<file path="src/rtl/mem_arb_pkg.sv">
// Shared types and constants for the two-port memory arbiter.
// Holds the FSM state encoding, requester count and address range helper.
// No timing or flow control of its own.
package mem_arb_pkg;

    localparam int NUM_REQ = 2;
    localparam int ADDR_W  = 32;

    typedef enum logic [1:0] {
        IDLE    = 2'd0,
        ACCESS  = 2'd1,
        RESPOND = 2'd2
    } arb_state_t;

    typedef struct packed {
        logic              we;
        logic [ADDR_W-1:0] addr;
    } mem_cmd_t;

    function automatic logic addr_in_range(input logic [ADDR_W-1:0] addr,
                                           input int unsigned size);
        return addr < size;
    endfunction

endpackage

</file>
<file path="src/rtl/mem_arb_rr.sv">
// Two-way round-robin grant selection with a registered priority pointer.
// Grant is combinational from req; pointer moves on the edge when advance is high.
// No backpressure: the caller decides when a grant is taken via advance.
module mem_arb_rr
    import mem_arb_pkg::*;
(
    input  logic               clk,
    input  logic               reset,
    input  logic [NUM_REQ-1:0] req,
    input  logic               advance,
    output logic               gnt_vld,
    output logic               gnt_idx
);

    logic ptr_q;

    // Under contention the pointer decides; a lone requester always wins.
    always_comb begin
        gnt_vld = |req;
        if (&req) begin
            gnt_idx = ptr_q;
        end else begin
            gnt_idx = req[1];
        end
    end

    always_ff @(posedge clk or negedge reset) begin
        if (!reset) begin
            ptr_q <= 1'b0;
        end else if (advance && gnt_vld) begin
            ptr_q <= ~gnt_idx;
        end
    end

endmodule

</file>
<file path="src/rtl/mem_arbiter.sv">
// Arbitrates two requesters onto a single-port memory, one access at a time.
// Request sampled in IDLE -> ack two cycles later; grants spaced three cycles apart.
// Requesters hold req until ack; the memory is assumed always ready.
module mem_arbiter
    import mem_arb_pkg::*;
#(
    parameter int SIZE   = 32,
    parameter int DATA_W = 32
) (
    input  logic              clk,
    input  logic              reset,
    input  logic              req0,
    input  logic              req1,
    input  logic              we0,
    input  logic              we1,
    input  logic [ADDR_W-1:0] addr0,
    input  logic [ADDR_W-1:0] addr1,
    input  logic [DATA_W-1:0] wdata0,
    input  logic [DATA_W-1:0] wdata1,
    output logic              ack0,
    output logic              ack1,
    output logic              err0,
    output logic              err1,
    output logic [DATA_W-1:0] rdata0,
    output logic [DATA_W-1:0] rdata1,
    output logic [ADDR_W-1:0] mem_address,
    output logic [DATA_W-1:0] mem_data,
    output logic              mem_memW,
    output logic              mem_memR,
    input  logic [DATA_W-1:0] mem_readData
);

    arb_state_t        state_q;
    logic              gnt_vld;
    logic              gnt_idx;
    mem_cmd_t          gnt_cmd;
    logic [DATA_W-1:0] gnt_wdata;
    logic              gnt_in_range;

    logic              sel_q;
    logic              we_q;
    logic              oor_q;
    logic [DATA_W-1:0] rdata_nxt;

    mem_arb_rr u_rr (
        .clk     (clk),
        .reset   (reset),
        .req     ({req1, req0}),
        .advance (state_q == IDLE),
        .gnt_vld (gnt_vld),
        .gnt_idx (gnt_idx)
    );

    always_comb begin
        gnt_cmd      = gnt_idx ? {we1, addr1} : {we0, addr0};
        gnt_wdata    = gnt_idx ? wdata1 : wdata0;
        gnt_in_range = addr_in_range(gnt_cmd.addr, SIZE);
        rdata_nxt    = oor_q ? '0 : mem_readData;
    end

    // Memory strobes are registers on the async reset, so they fall the moment reset asserts.
    always_ff @(posedge clk or negedge reset) begin
        if (!reset) begin
            state_q     <= IDLE;
            sel_q       <= 1'b0;
            we_q        <= 1'b0;
            oor_q       <= 1'b0;
            ack0        <= 1'b0;
            ack1        <= 1'b0;
            err0        <= 1'b0;
            err1        <= 1'b0;
            rdata0      <= '0;
            rdata1      <= '0;
            mem_address <= '0;
            mem_data    <= '0;
            mem_memW    <= 1'b0;
            mem_memR    <= 1'b0;
        end else begin
            case (state_q)
                IDLE: begin
                    if (gnt_vld) begin
                        sel_q   <= gnt_idx;
                        we_q    <= gnt_cmd.we;
                        oor_q   <= ~gnt_in_range;
                        if (gnt_in_range) begin
                            mem_address <= gnt_cmd.addr;
                            mem_data    <= gnt_wdata;
                            mem_memW    <= gnt_cmd.we;
                            mem_memR    <= ~gnt_cmd.we;
                        end
                        state_q <= ACCESS;
                    end
                end
                ACCESS: begin
                    mem_address <= '0;
                    mem_data    <= '0;
                    mem_memW    <= 1'b0;
                    mem_memR    <= 1'b0;
                    // Writes leave rdata alone unless the address was bad.
                    if (oor_q || !we_q) begin
                        if (sel_q) begin
                            rdata1 <= rdata_nxt;
                        end else begin
                            rdata0 <= rdata_nxt;
                        end
                    end
                    ack0    <= ~sel_q;
                    ack1    <= sel_q;
                    err0    <= ~sel_q & oor_q;
                    err1    <= sel_q & oor_q;
                    state_q <= RESPOND;
                end
                RESPOND: begin
                    ack0    <= 1'b0;
                    ack1    <= 1'b0;
                    err0    <= 1'b0;
                    err1    <= 1'b0;
                    state_q <= IDLE;
                end
                default: begin
                    state_q <= IDLE;
                end
            endcase
        end
    end

endmodule

</file>
<file path="config.mk">
export PLATFORM = ihp-sg13g2
export DESIGN_NAME = mem_arbiter
export DESIGN_NICKNAME = d
export VERILOG_FILES = /design/src/rtl/mem_arb_pkg.sv /design/src/rtl/mem_arb_rr.sv /design/src/rtl/mem_arbiter.sv
export SDC_FILE = /design/constraint.sdc
export NUM_CORES = 1
export LEC_CHECK = 0
export BUFFER_PORTS_ARGS = -buffer_cell sg13g2_buf_2
export CAP_MARGIN = 20
export CORE_MARGIN = 20
export CORE_UTILIZATION = 30
export DETAILED_ROUTE_END_ITERATION = 8
export PLACE_DENSITY_LB_ADDON = 0.2
export SLEW_MARGIN = 20
export SYNTH_ARGS = -nofsm -noshare
export SYNTH_HDL_FRONTEND = slang
export SYNTH_SLANG_ARGS = --single-unit
</file>
<file path="constraint.sdc">
create_clock -name clk -period 1.2 [get_ports clk]
set_input_delay 0.18 -clock clk [delete_from_list [all_inputs] [get_ports clk]]
set_output_delay 0.18 -clock clk [all_outputs]
set_load 0.02 [all_outputs]
</file>
<file path="ihp-sg13g2_excerpts/config.mk">
# From ihp-sg13g2/config.mk (excerpt)
# The design's config.mk overrides what is set with ?=.
export DONT_USE_CELLS += \
sg13g2_lgcp_1 \
sg13g2_sighold \
sg13g2_slgcp_1 \
sg13g2_dfrbp_2
export MIN_ROUTING_LAYER    ?= Metal2
export MAX_ROUTING_LAYER    ?= Metal5
</file>
<file path="ihp-sg13g2_excerpts/tech.lef">
# From ihp-sg13g2/lef/sg13g2_tech.lef (excerpt)
LAYER Metal1
  TYPE ROUTING ;
  DIRECTION HORIZONTAL ;
  PITCH 0.42 ;
  WIDTH 0.16 ;
END Metal1
LAYER Metal2
  TYPE ROUTING ;
  DIRECTION VERTICAL ;
  PITCH 0.48 ;
  WIDTH 0.20 ;
END Metal2
LAYER Metal3
  TYPE ROUTING ;
  DIRECTION HORIZONTAL ;
  PITCH 0.42 ;
  WIDTH 0.20 ;
END Metal3
LAYER Metal4
  TYPE ROUTING ;
  DIRECTION VERTICAL ;
  PITCH 0.48 ;
  WIDTH 0.20 ;
END Metal4
LAYER Metal5
  TYPE ROUTING ;
  DIRECTION HORIZONTAL ;
  PITCH 0.42 ;
  WIDTH 0.20 ;
END Metal5
# From ihp-sg13g2/lef/sg13g2_stdcell.lef (excerpt)
SITE CoreSite
  CLASS CORE ;
  SIZE 0.48 BY 3.78 ;
END CoreSite
</file>
<file path="ihp-sg13g2_excerpts/setRC.tcl">
# From ihp-sg13g2/setRC.tcl (excerpt)
# Resistance in kohm and capacitance in pF, per um of wire. Final timing uses extracted values instead.
set_layer_rc -layer Metal2 -resistance 2.53519E-03 -capacitance 1.69121E-04
set_layer_rc -layer Metal3 -resistance 1.54329E-03 -capacitance 1.82832E-04
set_layer_rc -layer Metal4 -resistance 6.31424E-04 -capacitance 1.66454E-04
set_layer_rc -layer Metal5 -resistance 6.84051E-04 -capacitance 8.57431E-05
set_wire_rc -signal -resistance 2.07259E-03 -capacitance 1.73072E-04
set_wire_rc -clock -resistance 2.48603E-03 -capacitance 1.44812E-04
</file>
<file path="ihp-sg13g2_excerpts/cells.lib">
/* Excerpt of the cell library that the flow read, with its values unchanged. It holds, for a
   selection of cell families, the type with the most total area after synthesis of the first run.
   It also covers part of the worst setup path after layout of the first run. Delay tables are given
   for some arcs of that path, cut to the rows and columns near its slews and loads. Of an arc's
   conditions, only those that set its delay on the path are kept. Other cells, attributes and
   tables are omitted. */
/* ihp-sg13g2/lib/sg13g2_stdcell_typ_1p20V_25C.lib */
library (sg13g2_stdcell_typ_1p20V_25C) {
  delay_model : table_lookup;
  capacitive_load_unit (1,pf);
  leakage_power_unit : "1pW";
  time_unit : "1ns";
  voltage_unit : "1V";
  nom_temperature : 25;
  nom_voltage : 1.2;
  operating_conditions (sg13g2_stdcell_typ_1p20V_25C) {
    process : 1;
    temperature : 25;
    voltage : 1.2;
  }
  lu_table_template (TIMING_DELAY_7x7ds1) {
    variable_1 : input_net_transition;
    variable_2 : total_output_net_capacitance;
  }
  cell (sg13g2_a21oi_1) {
    area : 9.072;
    pin (Y) {
      direction : "output";
      function : "!((A1*A2)+B1)";
      max_capacitance : 0.3;
      timing () {
        related_pin : "A2";
        timing_sense : negative_unate;
        timing_type : combinational;
        cell_rise (TIMING_DELAY_7x7ds1) {
          index_1 ("0.0186, 0.0966, 0.174");
          index_2 ("0.001, 0.0234");
          values ( \
            "0.0549455, 0.186451", \
            "0.0831245, 0.219637", \
            "0.100136, 0.247476" \
          );
        }
      }
    }
    pin (A1) {
      direction : "input";
      capacitance : 0.00301392;
    }
    pin (A2) {
      direction : "input";
      capacitance : 0.00304949;
    }
    pin (B1) {
      direction : "input";
      capacitance : 0.00287829;
    }
  }
  cell (sg13g2_and2_2) {
    area : 10.8864;
    pin (X) {
      direction : "output";
      function : "(A*B)";
      max_capacitance : 0.6;
      timing () {
        related_pin : "A";
        timing_sense : positive_unate;
        timing_type : combinational;
        cell_rise (TIMING_DELAY_7x7ds1) {
          index_1 ("0.0186, 0.0966, 0.174");
          index_2 ("0.001, 0.0468, 0.078");
          values ( \
            "0.0820807, 0.159907, 0.203916", \
            "0.118442, 0.19711, 0.241118", \
            "0.144467, 0.225039, 0.269157" \
          );
        }
      }
    }
    pin (A) {
      direction : "input";
      capacitance : 0.00253864;
    }
    pin (B) {
      direction : "input";
      capacitance : 0.00255322;
    }
  }
  cell (sg13g2_buf_8) {
    area : 23.5872;
    pin (X) {
      direction : "output";
      function : "A";
      max_capacitance : 2.4;
      timing () {
        related_pin : "A";
        timing_sense : positive_unate;
        timing_type : combinational;
        cell_rise (TIMING_DELAY_7x7ds1) {
          index_1 ("0.0186, 0.0966, 0.174, 0.3294");
          index_2 ("0.001, 0.1872");
          values ( \
            "0.0558704, 0.128711", \
            "0.0936785, 0.167695", \
            "0.118276, 0.194256", \
            "0.153844, 0.234287" \
          );
        }
      }
    }
    pin (A) {
      direction : "input";
      capacitance : 0.00856578;
    }
  }
  cell (sg13g2_dfrbpq_1) {
    area : 48.9888;
    cell_leakage_power : 510.516;
    pin (Q) {
      direction : "output";
      function : "IQ";
      max_capacitance : 0.3;
      timing () {
        related_pin : "CLK";
        timing_sense : non_unate;
        timing_type : rising_edge;
        cell_rise (TIMING_DELAY_7x7ds1) {
          index_1 ("0.0186, 0.0966, 0.174");
          index_2 ("0.001, 0.0234, 0.039");
          values ( \
            "0.156312, 0.221556, 0.264872", \
            "0.193883, 0.259702, 0.303134", \
            "0.219552, 0.28525, 0.328671" \
          );
        }
      }
    }
    pin (CLK) {
      direction : "input";
      capacitance : 0.00276968;
    }
    pin (D) {
      direction : "input";
      capacitance : 0.00141962;
    }
    pin (RESET_B) {
      direction : "input";
      capacitance : 0.00508666;
    }
    ff (IQ,IQN) {
      clear : "RESET_B'";
      clocked_on : "CLK";
      next_state : "D";
    }
  }
  cell (sg13g2_mux2_1) {
    area : 18.144;
    cell_leakage_power : 246.339;
    pin (X) {
      direction : "output";
      function : "(!S*A0)+(S*A1)";
      max_capacitance : 0.3;
      timing () {
        related_pin : "S";
        timing_sense : negative_unate;
        timing_type : combinational;
        when : "(A0 * !A1)";
        cell_fall (TIMING_DELAY_7x7ds1) {
          index_1 ("0.0186, 0.0966");
          index_2 ("0.001, 0.0234");
          values ( \
            "0.138607, 0.204684", \
            "0.171992, 0.237997" \
          );
        }
      }
    }
    pin (A0) {
      direction : "input";
      capacitance : 0.00278055;
    }
    pin (A1) {
      direction : "input";
      capacitance : 0.00288461;
    }
    pin (S) {
      direction : "input";
      capacitance : 0.00505031;
    }
  }
  cell (sg13g2_nand2_1) {
    area : 7.2576;
    cell_leakage_power : 81.2456;
    pin (Y) {
      direction : "output";
      function : "!(A*B)";
      max_capacitance : 0.3;
      timing () {
        related_pin : "A";
        timing_sense : negative_unate;
        timing_type : combinational;
        cell_fall (TIMING_DELAY_7x7ds1) {
          index_1 ("0.0186, 0.0966, 0.174");
          index_2 ("0.001, 0.0234");
          values ( \
            "0.0301493, 0.124142", \
            "0.0529312, 0.165599", \
            "0.0657727, 0.201198" \
          );
        }
      }
    }
    pin (A) {
      direction : "input";
      capacitance : 0.00288593;
    }
    pin (B) {
      direction : "input";
      capacitance : 0.00297812;
    }
  }
  cell (sg13g2_nor4_2) {
    area : 21.7728;
    pin (Y) {
      direction : "output";
      function : "!(A+B+C+D)";
      max_capacitance : 0.6;
      timing () {
        related_pin : "C";
        timing_sense : negative_unate;
        timing_type : combinational;
        cell_rise (TIMING_DELAY_7x7ds1) {
          index_1 ("0.0186, 0.0966");
          index_2 ("0.001, 0.0468, 0.078");
          values ( \
            "0.0914896, 0.366506, 0.550948", \
            "0.115165, 0.392629, 0.577629" \
          );
        }
      }
    }
    pin (A) {
      direction : "input";
      capacitance : 0.00575888;
    }
    pin (B) {
      direction : "input";
      capacitance : 0.00571716;
    }
    pin (C) {
      direction : "input";
      capacitance : 0.00567206;
    }
    pin (D) {
      direction : "input";
      capacitance : 0.00553397;
    }
  }
  cell (sg13g2_o21ai_1) {
    area : 9.072;
    cell_leakage_power : 126.64;
    pin (Y) {
      direction : "output";
      function : "!((A1+A2)*B1)";
      max_capacitance : 0.3;
    }
    pin (A1) {
      direction : "input";
      capacitance : 0.00337155;
    }
    pin (A2) {
      direction : "input";
      capacitance : 0.0033406;
    }
    pin (B1) {
      direction : "input";
      capacitance : 0.00320963;
    }
  }
}
</file>
# Word level (Yosys, flattened, before mapping)
# Cells that the tools add are included.
# word_totals
out_inout_bits,134
latch_bits,0
wordCells,60
mem_count,0
register_bits,140
ram_bits,0
romBits,0
# classes
shifts,0
n_lt_le_gt_ge,1
multipliers,0
reduce_logical,12
div,0
n_addsub,0
muxes,22
eq_ne,4
bitwise,6
# ops
operator,n
$mux 32,6
$pmux 32 s2,2
$mux 33,1
$lt 32x6->1 const B,1
$pmux 1 s2,6
$reduce_and 3->1,3
$mux 1,5
$ne 2x2->1 const B,2
$not 1->1,4
$pmux 2 s2,1
$reduce_and 2->1,2
$reduce_bool 2->1,2
$and 1x1->1,2
$eq 2x1->1 const B,1
$eq 2x2->1 const B,1
$logic_not 2->1,1
$mux 2,1
$reduce_or 2->1,1
$logic_and 1x1->1,1
$logic_not 1->1,1
$logic_or 1x1->1,1

# Longest topological paths before layout
# Gate-level depths: netlist of the first run.
# logic_depth
depth_word,7
mapped_depth,9
depth_no_buf,6

# Modules after synthesis
# A second synthesis of the first run with hierarchy kept.
# hier_totals
hier_cells,634
area_unflattened_um2,11590.3
# by_module_without_submodules
mod,n_inst,area_each_um2,seq_area_each_um2,cells_each
mem_arbiter,1,11486.9,6809.4,627
mem_arb_rr,1,103.4,49.0,7

# Least setup slack after synthesis of the first run
# OpenSTA, ideal clock, no wires.
# synth_timing
path_type,register to register
start,register u_rr.ptr_q
end,register mem_data[18]
arrival_ns,1.175
setup_slack_ns,-0.101
stages_incl_launch_ff,10
setup_time_ns,0.126
cell_sequence,dfrbpq_1 > nand2b_1 > and2_1 > buf_2 > mux2_1 > nor4_2 > buf_4 > buf_4 > nand2b_1 > a21oi_1
# synth_between
elab_chain_cells,5
word_cells_on_any_way,9
cone_classes,order compare (1); eq/ne (1); mux (6); reduce/logical (1)
# synth_lines
element,line,rtl
"start, declared",mem_arb_rr.sv:15,logic ptr_q;
"start signal, assigned",mem_arb_rr.sv:31,ptr_q <= ~gnt_idx;
$mux 1 (*),mem_arb_rr.sv:20,if (&req) begin
$mux 33 or $mux 32 (tied branches),"mem_arbiter.sv:55, mem_arbiter.sv:56",
$lt 32x6->1 or $mux 32 (tied branches),"mem_arb_pkg.sv:22, mem_arbiter.sv:85",
$ne 2x2->1 (no source line) or $mux 32 (tied branches),-,
$reduce_and 3->1 (no source line) or $pmux 32 s2 (tied branches),-,
"end signal, assigned",mem_arbiter.sv:87,mem_data <= gnt_wdata;
"end, declared",mem_arbiter.sv:27,"output logic [DATA_W-1:0] mem_data,"
# Mark *: on every way between the ends. The rest lies on a longest branch, timed or not. The select of a mux whose other input is x is not followed.
# A chain may end at the register's enable or synchronous reset.

# Worst setup path after layout of the first run
# layout_timing
start,register u_rr.ptr_q
end,register mem_data[25]
# Same word-level chain as after synthesis.

# The excerpt's cells in the synthesized netlist of the first run
# synth_cell_usage
cell,n,area_um2
dfrbpq_1,140,6858.4
nand2_1,140,1016.1
mux2_1,43,780.2
o21ai_1,70,635.0
a21oi_1,43,390.1
buf_8,3,70.8
nor4_2,1,21.8
other types (13),146,1291.7
all cells,586,11064.0

# Worst setup path after layout of the first run, arc by arc
# Extracted parasitics: loads include the wires, and delays are computed at the effective capacitance, not at the whole load.
# layout_launch
path_type,register to register
launch_clk_at_ns,0.3625
# layout_arcs
cell,pins,edges,wire_delay_in_ns,in_slew_ns,load_cap_pF,arc_delay_ns,out_arrival_ns
dfrbpq_1,CLK->Q,rise->rise,0.0000,0.0260,0.0076,0.1792,0.5417
nand2b_1,A_N->Y,rise->rise,0.0000,0.0412,0.0061,0.0766,0.6183
and2_2,A->X,rise->rise,0.0000,0.0387,0.0268,0.1352,0.7535
mux2_1,S->X,rise->fall,0.0004,0.0701,0.0127,0.1950,0.9490
nor4_2,C->Y,fall->rise,0.0002,0.0624,0.0138,0.1820,1.1311
buf_8,A->X,rise->rise,0.0002,0.1724,0.0640,0.1427,1.2740
buf_1,A->X,rise->rise,0.0019,0.0492,0.0114,0.0932,1.3692
buf_8,A->X,rise->rise,0.0002,0.0552,0.0249,0.0830,1.4523
buf_8,A->X,rise->rise,0.0000,0.0269,0.0287,0.0707,1.5231
nand2_1,A->Y,rise->fall,0.0003,0.0273,0.0061,0.0547,1.5780
a21oi_1,A2->Y,fall->rise,0.0001,0.0487,0.0019,0.0712,1.6493
# layout_capture
arrival_ns,1.6493
required_ns,1.4397
setup_slack_ns,-0.2096

==> reports/summary.txt, run 1 <==
==============================================================================
CP arrival                                                             1.65 ns
Fill cells                                                               2,083
Cell Chain, Critical Path                                         nand2b_1 -> and2_2 -> mux2_1 -> nor4_2 -> buf_8 -> buf_1 -> buf_8 -> buf_8 -> nand2_1 -> a21oi_1
Mean Syn Cell Area                                                    18.9 um2
Clock skew after layout                                              0.0163 ns
Core Footprint                                                      36,200 um2
Starting Density                                                         30.6%
Clk Latency, worst-skew pair                                           0.37 ns
Global-route wire length before repair                               45,100 um
Tightest hold margin                                                 0.0206 ns
Element type at the critical path end                                flip-flop
Tap cell count                                                               0
Root Driver                                                              buf_8
Port Buf Inserts                                                           299
Antenna violations before repair                                             0
Main flop type after synthesis                                        dfrbpq_1
Total nets after synthesis                                                 752
Final Cycle Share                                                         117%
Clock period minus worst slack                                         1.41 ns
Final Max Slew Viols                                                         0
FMAX                                                                 0.709 GHz
Clock Pin Slew Worst Setup and Hold Paths                              0.03 ns
Total grt overflow                                                           0
Average wire length per cell after detail routing                      28.8 um
CTS tree                                                                 built
Deepest clock path buffer count                                              3
Status                                                            finished with violations
Metal4 wire len                                                          87 um
Area growth from synthesis to layout                                     56.9%
Number of placed instances with taps included                              970
Cell taking the most area after synthesis                             dfrbpq_1
Share of layout cells above drive strength 1                             41.4%
Cells after Synth                                                          586
Final-stage net count                                                    1,223
Failing checks                                                    fanout limit, setup timing
Post-detailed-placement half-perimeter wirelength                    24,500 um
Die Outline Area                                                    53,800 um2
Max-Slew Margin vs Limit                                                 91.0%
Register bit count reported by yosys                                       140
Standby leakage power                                                  1330 nW
Setup repair after global routing missed its margin                        yes
Wire length the detailed router placed on Metal2                     14,600 um
DR vias/cell                                                              5.19
Number of H-tree levels                                                      5
Final antenna-violating net count                                            0
Wire length on Metal3                                                16,100 um
Via count of the first global-routing pass                               6,134
Biggest fanout along the worst timing path                                   8
GRT Resource Usage Total                                                 7.41%
Max-fanout violation count                                                   1
Final setup margin                                                   -0.210 ns
Power per Cell Area                                                 837 nW/um2
Filler-free cell count of the finished design                            1,067
Worst voltage drop across the vdd grid                               27,700 uV
DR iter-0 viols                                                            249
Most instantiated cells after synthesis                           140 x dfrbpq_1, 140 x nand2_1, 70 x o21ai_1, 43 x a21oi_1, 43 x mux2_1
Share of synthesized area occupied by flip-flops and latches             62.0%
Req. time, crit path                                                   1.44 ns
Vertical extent of the die                                              232 um
Yosys warning total                                                          1
Path type of the worst setup path                                 flip-flop to flip-flop
Count of distinct cell types in the synthesized netlist                     20
Slew at the pin with the worst max-slew slack                         0.226 ns
Max capacitance violation total                                              0
Standard cell with the maximum stage delay on the critical path         mux2_1
Worst hold path class                                             primary input to flip-flop
Detailed-route via count                                                 5,541
Post-synth design cell area                                         11,100 um2
Number of hold violations in the final report                                0
Die width                                                               232 um
Area share of the leading cell type in the synthesized netlist           62.0%
Inserted Diodes                                                              0
Most numerous cell on the critical path                                  buf_8
Startpoint types                                                     flip-flop
Remaining DRCs                                                               0
Number of ports placed on the die boundary                                 300
Synth top area cells                                              dfrbpq_1 62%, nand2_1 9.2%, mux2_1 7.1%, o21ai_1 5.7%, a21oi_1 3.5%
CTS sink cnt                                                               140
Total wire length after detailed routing                             30,700 um
Number of iterations in the first detailed-routing pass                      4
Site row count                                                              50
Number of failing setup endpoints in the final timing report                67
Routability congestion estimate from global placement                    0.629
Share of the core filled with cells in the final layout                  48.0%
Slowest stage delay, CP                                                0.19 ns
Largest net degree at the start of global routing                           17
Inserted Clock Buffers                                                      49
==============================================================================
-- placed cells by master (no fill, tap or decap), drive strengths merged --
cell / count
and3: 1
a22oi: 5
buf: 481
inv: 18
nor2: 7
dlygate4sd3: 27
dfrbpq: 140
a21oi: 43
nand2: 140
nor3: 4
nand3: 4
o21ai: 70
and2: 32
or3: 1
nor4: 12
nand2b: 39
mux2: 43
-- flip-flops by register name (all words and copies together) (netlist names) --
name	flops
ack1	1
state_q	2
rdata1	32
oor_q	1
sel_q	1
rdata0	32
err1	1
ack0	1
mem_address	32
mem_memW	1
mem_data	32
u_rr.ptr_q	1
err0	1
mem_memR	1
we_q	1
-- metal layers --
layer	share of wire, %	up-vias	track usage, %
Metal4	0.28	0	0
Metal3	52	15	13.9
Metal2	47	2496	15.8
Metal5	0	-	0
Metal1	-	3030	-
-- stage by stage --
| step | TNS [ns] | setup WS, ns | total power [mW] | instance area (um2) |
|---|---|---|---|---|
| after floorplan | -2.93 | -0.0812 | 7.73 | 11100 |
| after global placement | -13.40 | -0.257 | 8.72 | 14800 |
| after detailed placement | -20.37 | -0.480 | 8.73 | 14800 |
| after CTS | -10.46 | -0.187 | 14.5 | 17000 |
| after global routing | -15.18 | -0.277 | 15.1 | 17400 |
| final | -10.66 | -0.210 | 14.5 | 17400 |
-- power by group --
part	switching (mW)	internal, mW
registers	0.0826	6.60
logic	1.13	1.02
clock network	1.71	3.98
-- timing repair --
| item | 4_1_cts | 5_1_grt |
|---|---|---|
| resized for setup | 39 | 29 |
| setup buffers | 5 | 5 |
| endpoints found under the hold margin | 30 | 13 |
| pin swaps | 20 | 14 |
| hold buffers | 20 | 7 |
| gates cloned | 0 | 0 |
| setup endpoints to repair | 75 | 89 |
-- logic make-up after synthesis --
family          share of synthesized area, %
compound gates                          9.76
mux                                     7.05
buf+inv                                 3.58
simple gates                            17.6
flops                                   62.0
-- worst paths after layout --
kind	endpoint	startpoint	cells past startpoint	slack, ns
max in group asynchronous	mem_address[2]$_DFFE_PN0P_	reset	4	0.72
worst max register to register	mem_data[25]$_DFFE_PN0P_	u_rr.ptr_q$_DFFE_PN0P_	10	-0.21
worst min register to register	mem_address[27]$_DFFE_PN0P_	mem_address[27]$_DFFE_PN0P_	1	0.27
min in group asynchronous	mem_data[22]$_DFFE_PN0P_	reset	1	0.08
worst max-delay path	mem_data[25]$_DFFE_PN0P_	u_rr.ptr_q$_DFFE_PN0P_	10	-0.21
worst min-delay path	rdata1[1]$_DFFE_PN0P_	mem_readData[1]	3	0.02
-- worst max-delay path: cells and delay by family, from the launching register on --
kind | cells | cell delay [ns]
compound gates | 1 | 0.07
buf+inv | 4 | 0.38
mux | 1 | 0.19
simple gates | 4 | 0.45
flops | 1 | 0.18
-- final cells by class --
class	instances	area, um2	area share [%]
flip-flops and latches	140	6860	39.5
repair buffers	459	4970	28.6
multi-input cells	401	3930	22.6
clock buffers	49	1500	8.66
clock inverters	12	65.3	0.376
inverters	6	32.7	0.188
No activity file was read; power rests on OpenSTA's default activity.
==> inputs of run 2 (changes only) <==
--- a/config.mk
+++ b/config.mk
@@ -14,4 +14,5 @@
 export SLEW_MARGIN = 20
 export SYNTH_ARGS = -nofsm -noshare
 export SYNTH_HDL_FRONTEND = slang
+export SYNTH_HIERARCHICAL = 1
 export SYNTH_SLANG_ARGS = --single-unit
==> reports/summary.txt, run 2 <==
=============================================================================
Worst-case reg-to-reg path depth                                           12   +2
Biggest fanout along the worst timing path                                  8   unchanged
Hold path cells                                                             3   unchanged
Total wire length after detailed routing                            32,500 um   +5.9%
Total nets after synthesis                                                800   +6.4%
Clock skew after layout                                            0.00716 ns   -0.00916 ns
Setup_tns                                                           -26.51 ns   -15.84 ns
Die width                                                              237 um   +1.9%
GRT Resource Usage Total                                                7.67%   +0.26 points
Max-fanout violation count                                                  1   unchanged
Area taken by flip-flops and latches                                 6860 um2   about the same
Inserted Clock Buffers                                                     49   unchanged
Area share of the leading cell type in the synthesized netlist          59.2%   -2.8 points
Synth top area cells                                             dfrbpq_1 59%, nand2_1 11%, mux2_1 6.1%, o21ai_1 5.5%, a21oi_1 3.2%
Min-delay src                                                    mem_readData[2]
Tightest hold margin                                                0.0217 ns   +0.00118 ns
Share of synthesized area occupied by flip-flops and latches            59.2%   -2.8 points
Filler-free cell count of the finished design                           1,089   +2.1%
Clock Pin Slew Worst Setup and Hold Paths                             0.03 ns   about the same
Final antenna-violating net count                                           0   unchanged
Vertical extent of the die                                             237 um   +1.9%
Number of ports placed on the die boundary                                300   unchanged
Antenna violations before repair                                            0   unchanged
Area occupied by multi-input gates                                   4180 um2   +6.4%
Final setup margin                                                  -0.420 ns   -0.211 ns
Average wire length per cell after detail routing                     29.9 um   +3.8%
CP arrival                                                            1.87 ns   +0.22 ns
Max-Slew Margin vs Limit                                                89.9%   -1.1 points
Commonest cells after routing, fill and taps aside               323 x buf_2, 177 x nand2_1, 139 x dfrbpq_1
Final Max Slew Viols                                                        0   unchanged
Power per Cell Area                                                886 nW/um2   +5.8%
Number of failing setup endpoints in the final timing report               67   unchanged
Status                                                           finished with violations
Tap cell count                                                              0   unchanged
Yosys warning total                                                         4   +3
Via count of the first global-routing pass                              6,596   +7.5%
Cells after Synth                                                         634   +8.2%
Number of H-tree levels                                                     5   unchanged
Remaining DRCs                                                              0   unchanged
CTS tree                                                                built
Port Buf Inserts                                                          299   unchanged
Clock period minus worst slack                                        1.62 ns   +0.211 ns
Deepest clock path buffer count                                             3   unchanged
Largest net degree at the start of global routing                          17   unchanged
Inserted Diodes                                                             0   unchanged
Max capacitance violation total                                             0   unchanged
Path type of the worst setup path                                flip-flop to flip-flop
Post-synth design cell area                                        11,600 um2   +4.8%
Starting Density                                                        30.6%   +0.058 points
Root Driver                                                             buf_8
Core Footprint                                                     37,800 um2   +4.6%
Cell taking the most area after synthesis                            dfrbpq_1
Number of iterations in the first detailed-routing pass                     4   unchanged
FMAX                                                                0.617 GHz   -13%
Fill cells                                                              2,280   +9.5%
Worst voltage drop across the vdd grid                              17,400 uV   -37%
Global-route wire length before repair                              47,800 um   +6.0%
Failing checks                                                   fanout limit, setup timing
Clk Latency, worst-skew pair                                          0.37 ns   about the same
Element type at the critical path end                               flip-flop
Setup repair after global routing missed its margin                       yes
Register bit count reported by yosys                                      140   unchanged
DR iter-0 viols                                                           182   -27%
Worst hold path class                                            primary input to flip-flop
Mean Syn Cell Area                                                   18.3 um2   -3.2%
Number of placed instances with taps included                           1,005   +3.6%
Area growth from synthesis to layout                                    47.4%
Post-detailed-placement half-perimeter wirelength                   26,100 um   +6.7%
Share of the core filled with cells in the final layout                 45.1%   -2.8 points
Share of layout cells above drive strength 1                            37.7%   -3.7 points
Startpoint types                                                    flip-flop
Standby leakage power                                                 1430 nW   +7.2%
Worst setup startpoint                                           u_rr/ptr_q$_DFFE_PN0P_
Final Cycle Share                                                        135%   +18 points
Startpoint of the lowest-slack register-to-register path         u_rr/ptr_q$_DFFE_PN0P_
Dominant cell by count in the synthesized netlist                     nand2_1
Routability congestion estimate from global placement                   0.608   -3.2%
Final-stage net count                                                   1,245   +1.8%
Site row count                                                             51   +2.0%
Detailed-route via count                                                5,839   +5.4%
Die Outline Area                                                   56,000 um2   +3.9%
Req. time, crit path                                                  1.45 ns   about the same
DR vias/cell                                                             5.36   +3.2%
Most common cell after layout, fill and taps aside                      buf_2
Main flop type after synthesis                                       dfrbpq_1
Number of hold violations in the final report                               0   unchanged
CTS sink cnt                                                              140   unchanged
Total grt overflow                                                          0   unchanged
Pwr Total                                                             15.1 mW   +4.2%
Count of distinct cell types in the synthesized netlist                    27   +35%
Most instantiated cells after synthesis                          178 x nand2_1, 140 x dfrbpq_1, 70 x o21ai_1, 41 x a21oi_1
Slew at the pin with the worst max-slew slack                        0.253 ns   +0.0268 ns
=============================================================================
## run 2: changes by cell type in the layout (fill, tap and decap cells not counted), moves of 5 or more
cell,change
a21oi_1,+7
a21oi_2,-9
and2_1,+7
and3_1,+27
buf_4,+5
buf_8,-13
dlygate4sd3_1,-11
nand2_1,+53
nand2_2,-15
nand2b_1,-34
## run 2: final cells by class
type / count / share of cell area (%)
clock buffers: 49 / 8.80
clock inverters: 12 / 0.382
inverters: 9 / 0.319
multi-input cells: 438 / 24.5
flip-flops and latches: 140 / 40.2
repair buffers: 441 / 25.9
## run 2: cell families (layout without fill, tap and decap cells)
family,after synthesis,after routing,synth area share [%]
simple gates,283,283,20.6
buf+inv,56,511,4.90
mux,39,39,6.11
compound gates,116,116,9.22
flops,140,140,59.2
## run 2: critical path, cell delays in order (launching register included)
cell,delay (ns)
dfrbpq_2,0.18
nand2b_1,0.06
and2_2,0.11
buf_8,0.08
nand2b_1,0.05
or4_1,0.16
a221oi_1,0.21
buf_2,0.14
nand3_1,0.09
buf_4,0.12
buf_4,0.11
buf_4,0.10
and3_1,0.09
## run 2: through the flow
stage                     area, um2  setup slack (ns)
final                         17100            -0.420
after global routing          17100            -0.522
after CTS                     17000            -0.424
after detailed placement      15000            -0.595
after global placement        15000            -0.559
after floorplan               11600            -0.202
## run 2: worst paths after layout
kind / end / slack, ns
worst max-delay path: mem_address[31]$_DFFE_PN0P_ / -0.42
worst min-delay path: rdata1[2]$_DFFE_PN0P_ / 0.02
worst max register to register: mem_address[31]$_DFFE_PN0P_ / -0.42
worst min register to register: mem_address[22]$_DFFE_PN0P_ / 0.27
max in group asynchronous: rdata1[1]$_DFFE_PN0P_ / 0.72
min in group asynchronous: mem_data[22]$_DFFE_PN0P_ / 0.11
## run 2: layer usage
| layer | GRT usage (%) | part of all wire (%) | wire (um) |
|---|---|---|---|
| Metal2 | 16.7 | 47 | 15400 |
| Metal3 | 14.2 | 52 | 16800 |
| Metal4 | 0 | 1.1 | 366 |
| Metal5 | 0 | 0 | 0 |
## run 2: repair_timing
action | in CTS | in global routing
gates resized for setup | 10 | 8
pin swaps | 3 | 3
endpoints found under the setup margin | 67 | 68
setup buffers | 5 | 3
hold buffers | 16 | 0
endpoints found under the hold margin | 28 | 0
## run 2: power by group
part           switching [mW]  internal, mW
combinational            1.51          1.03
clock                    1.71          3.98
sequential              0.129          6.78
total                    3.34          11.8
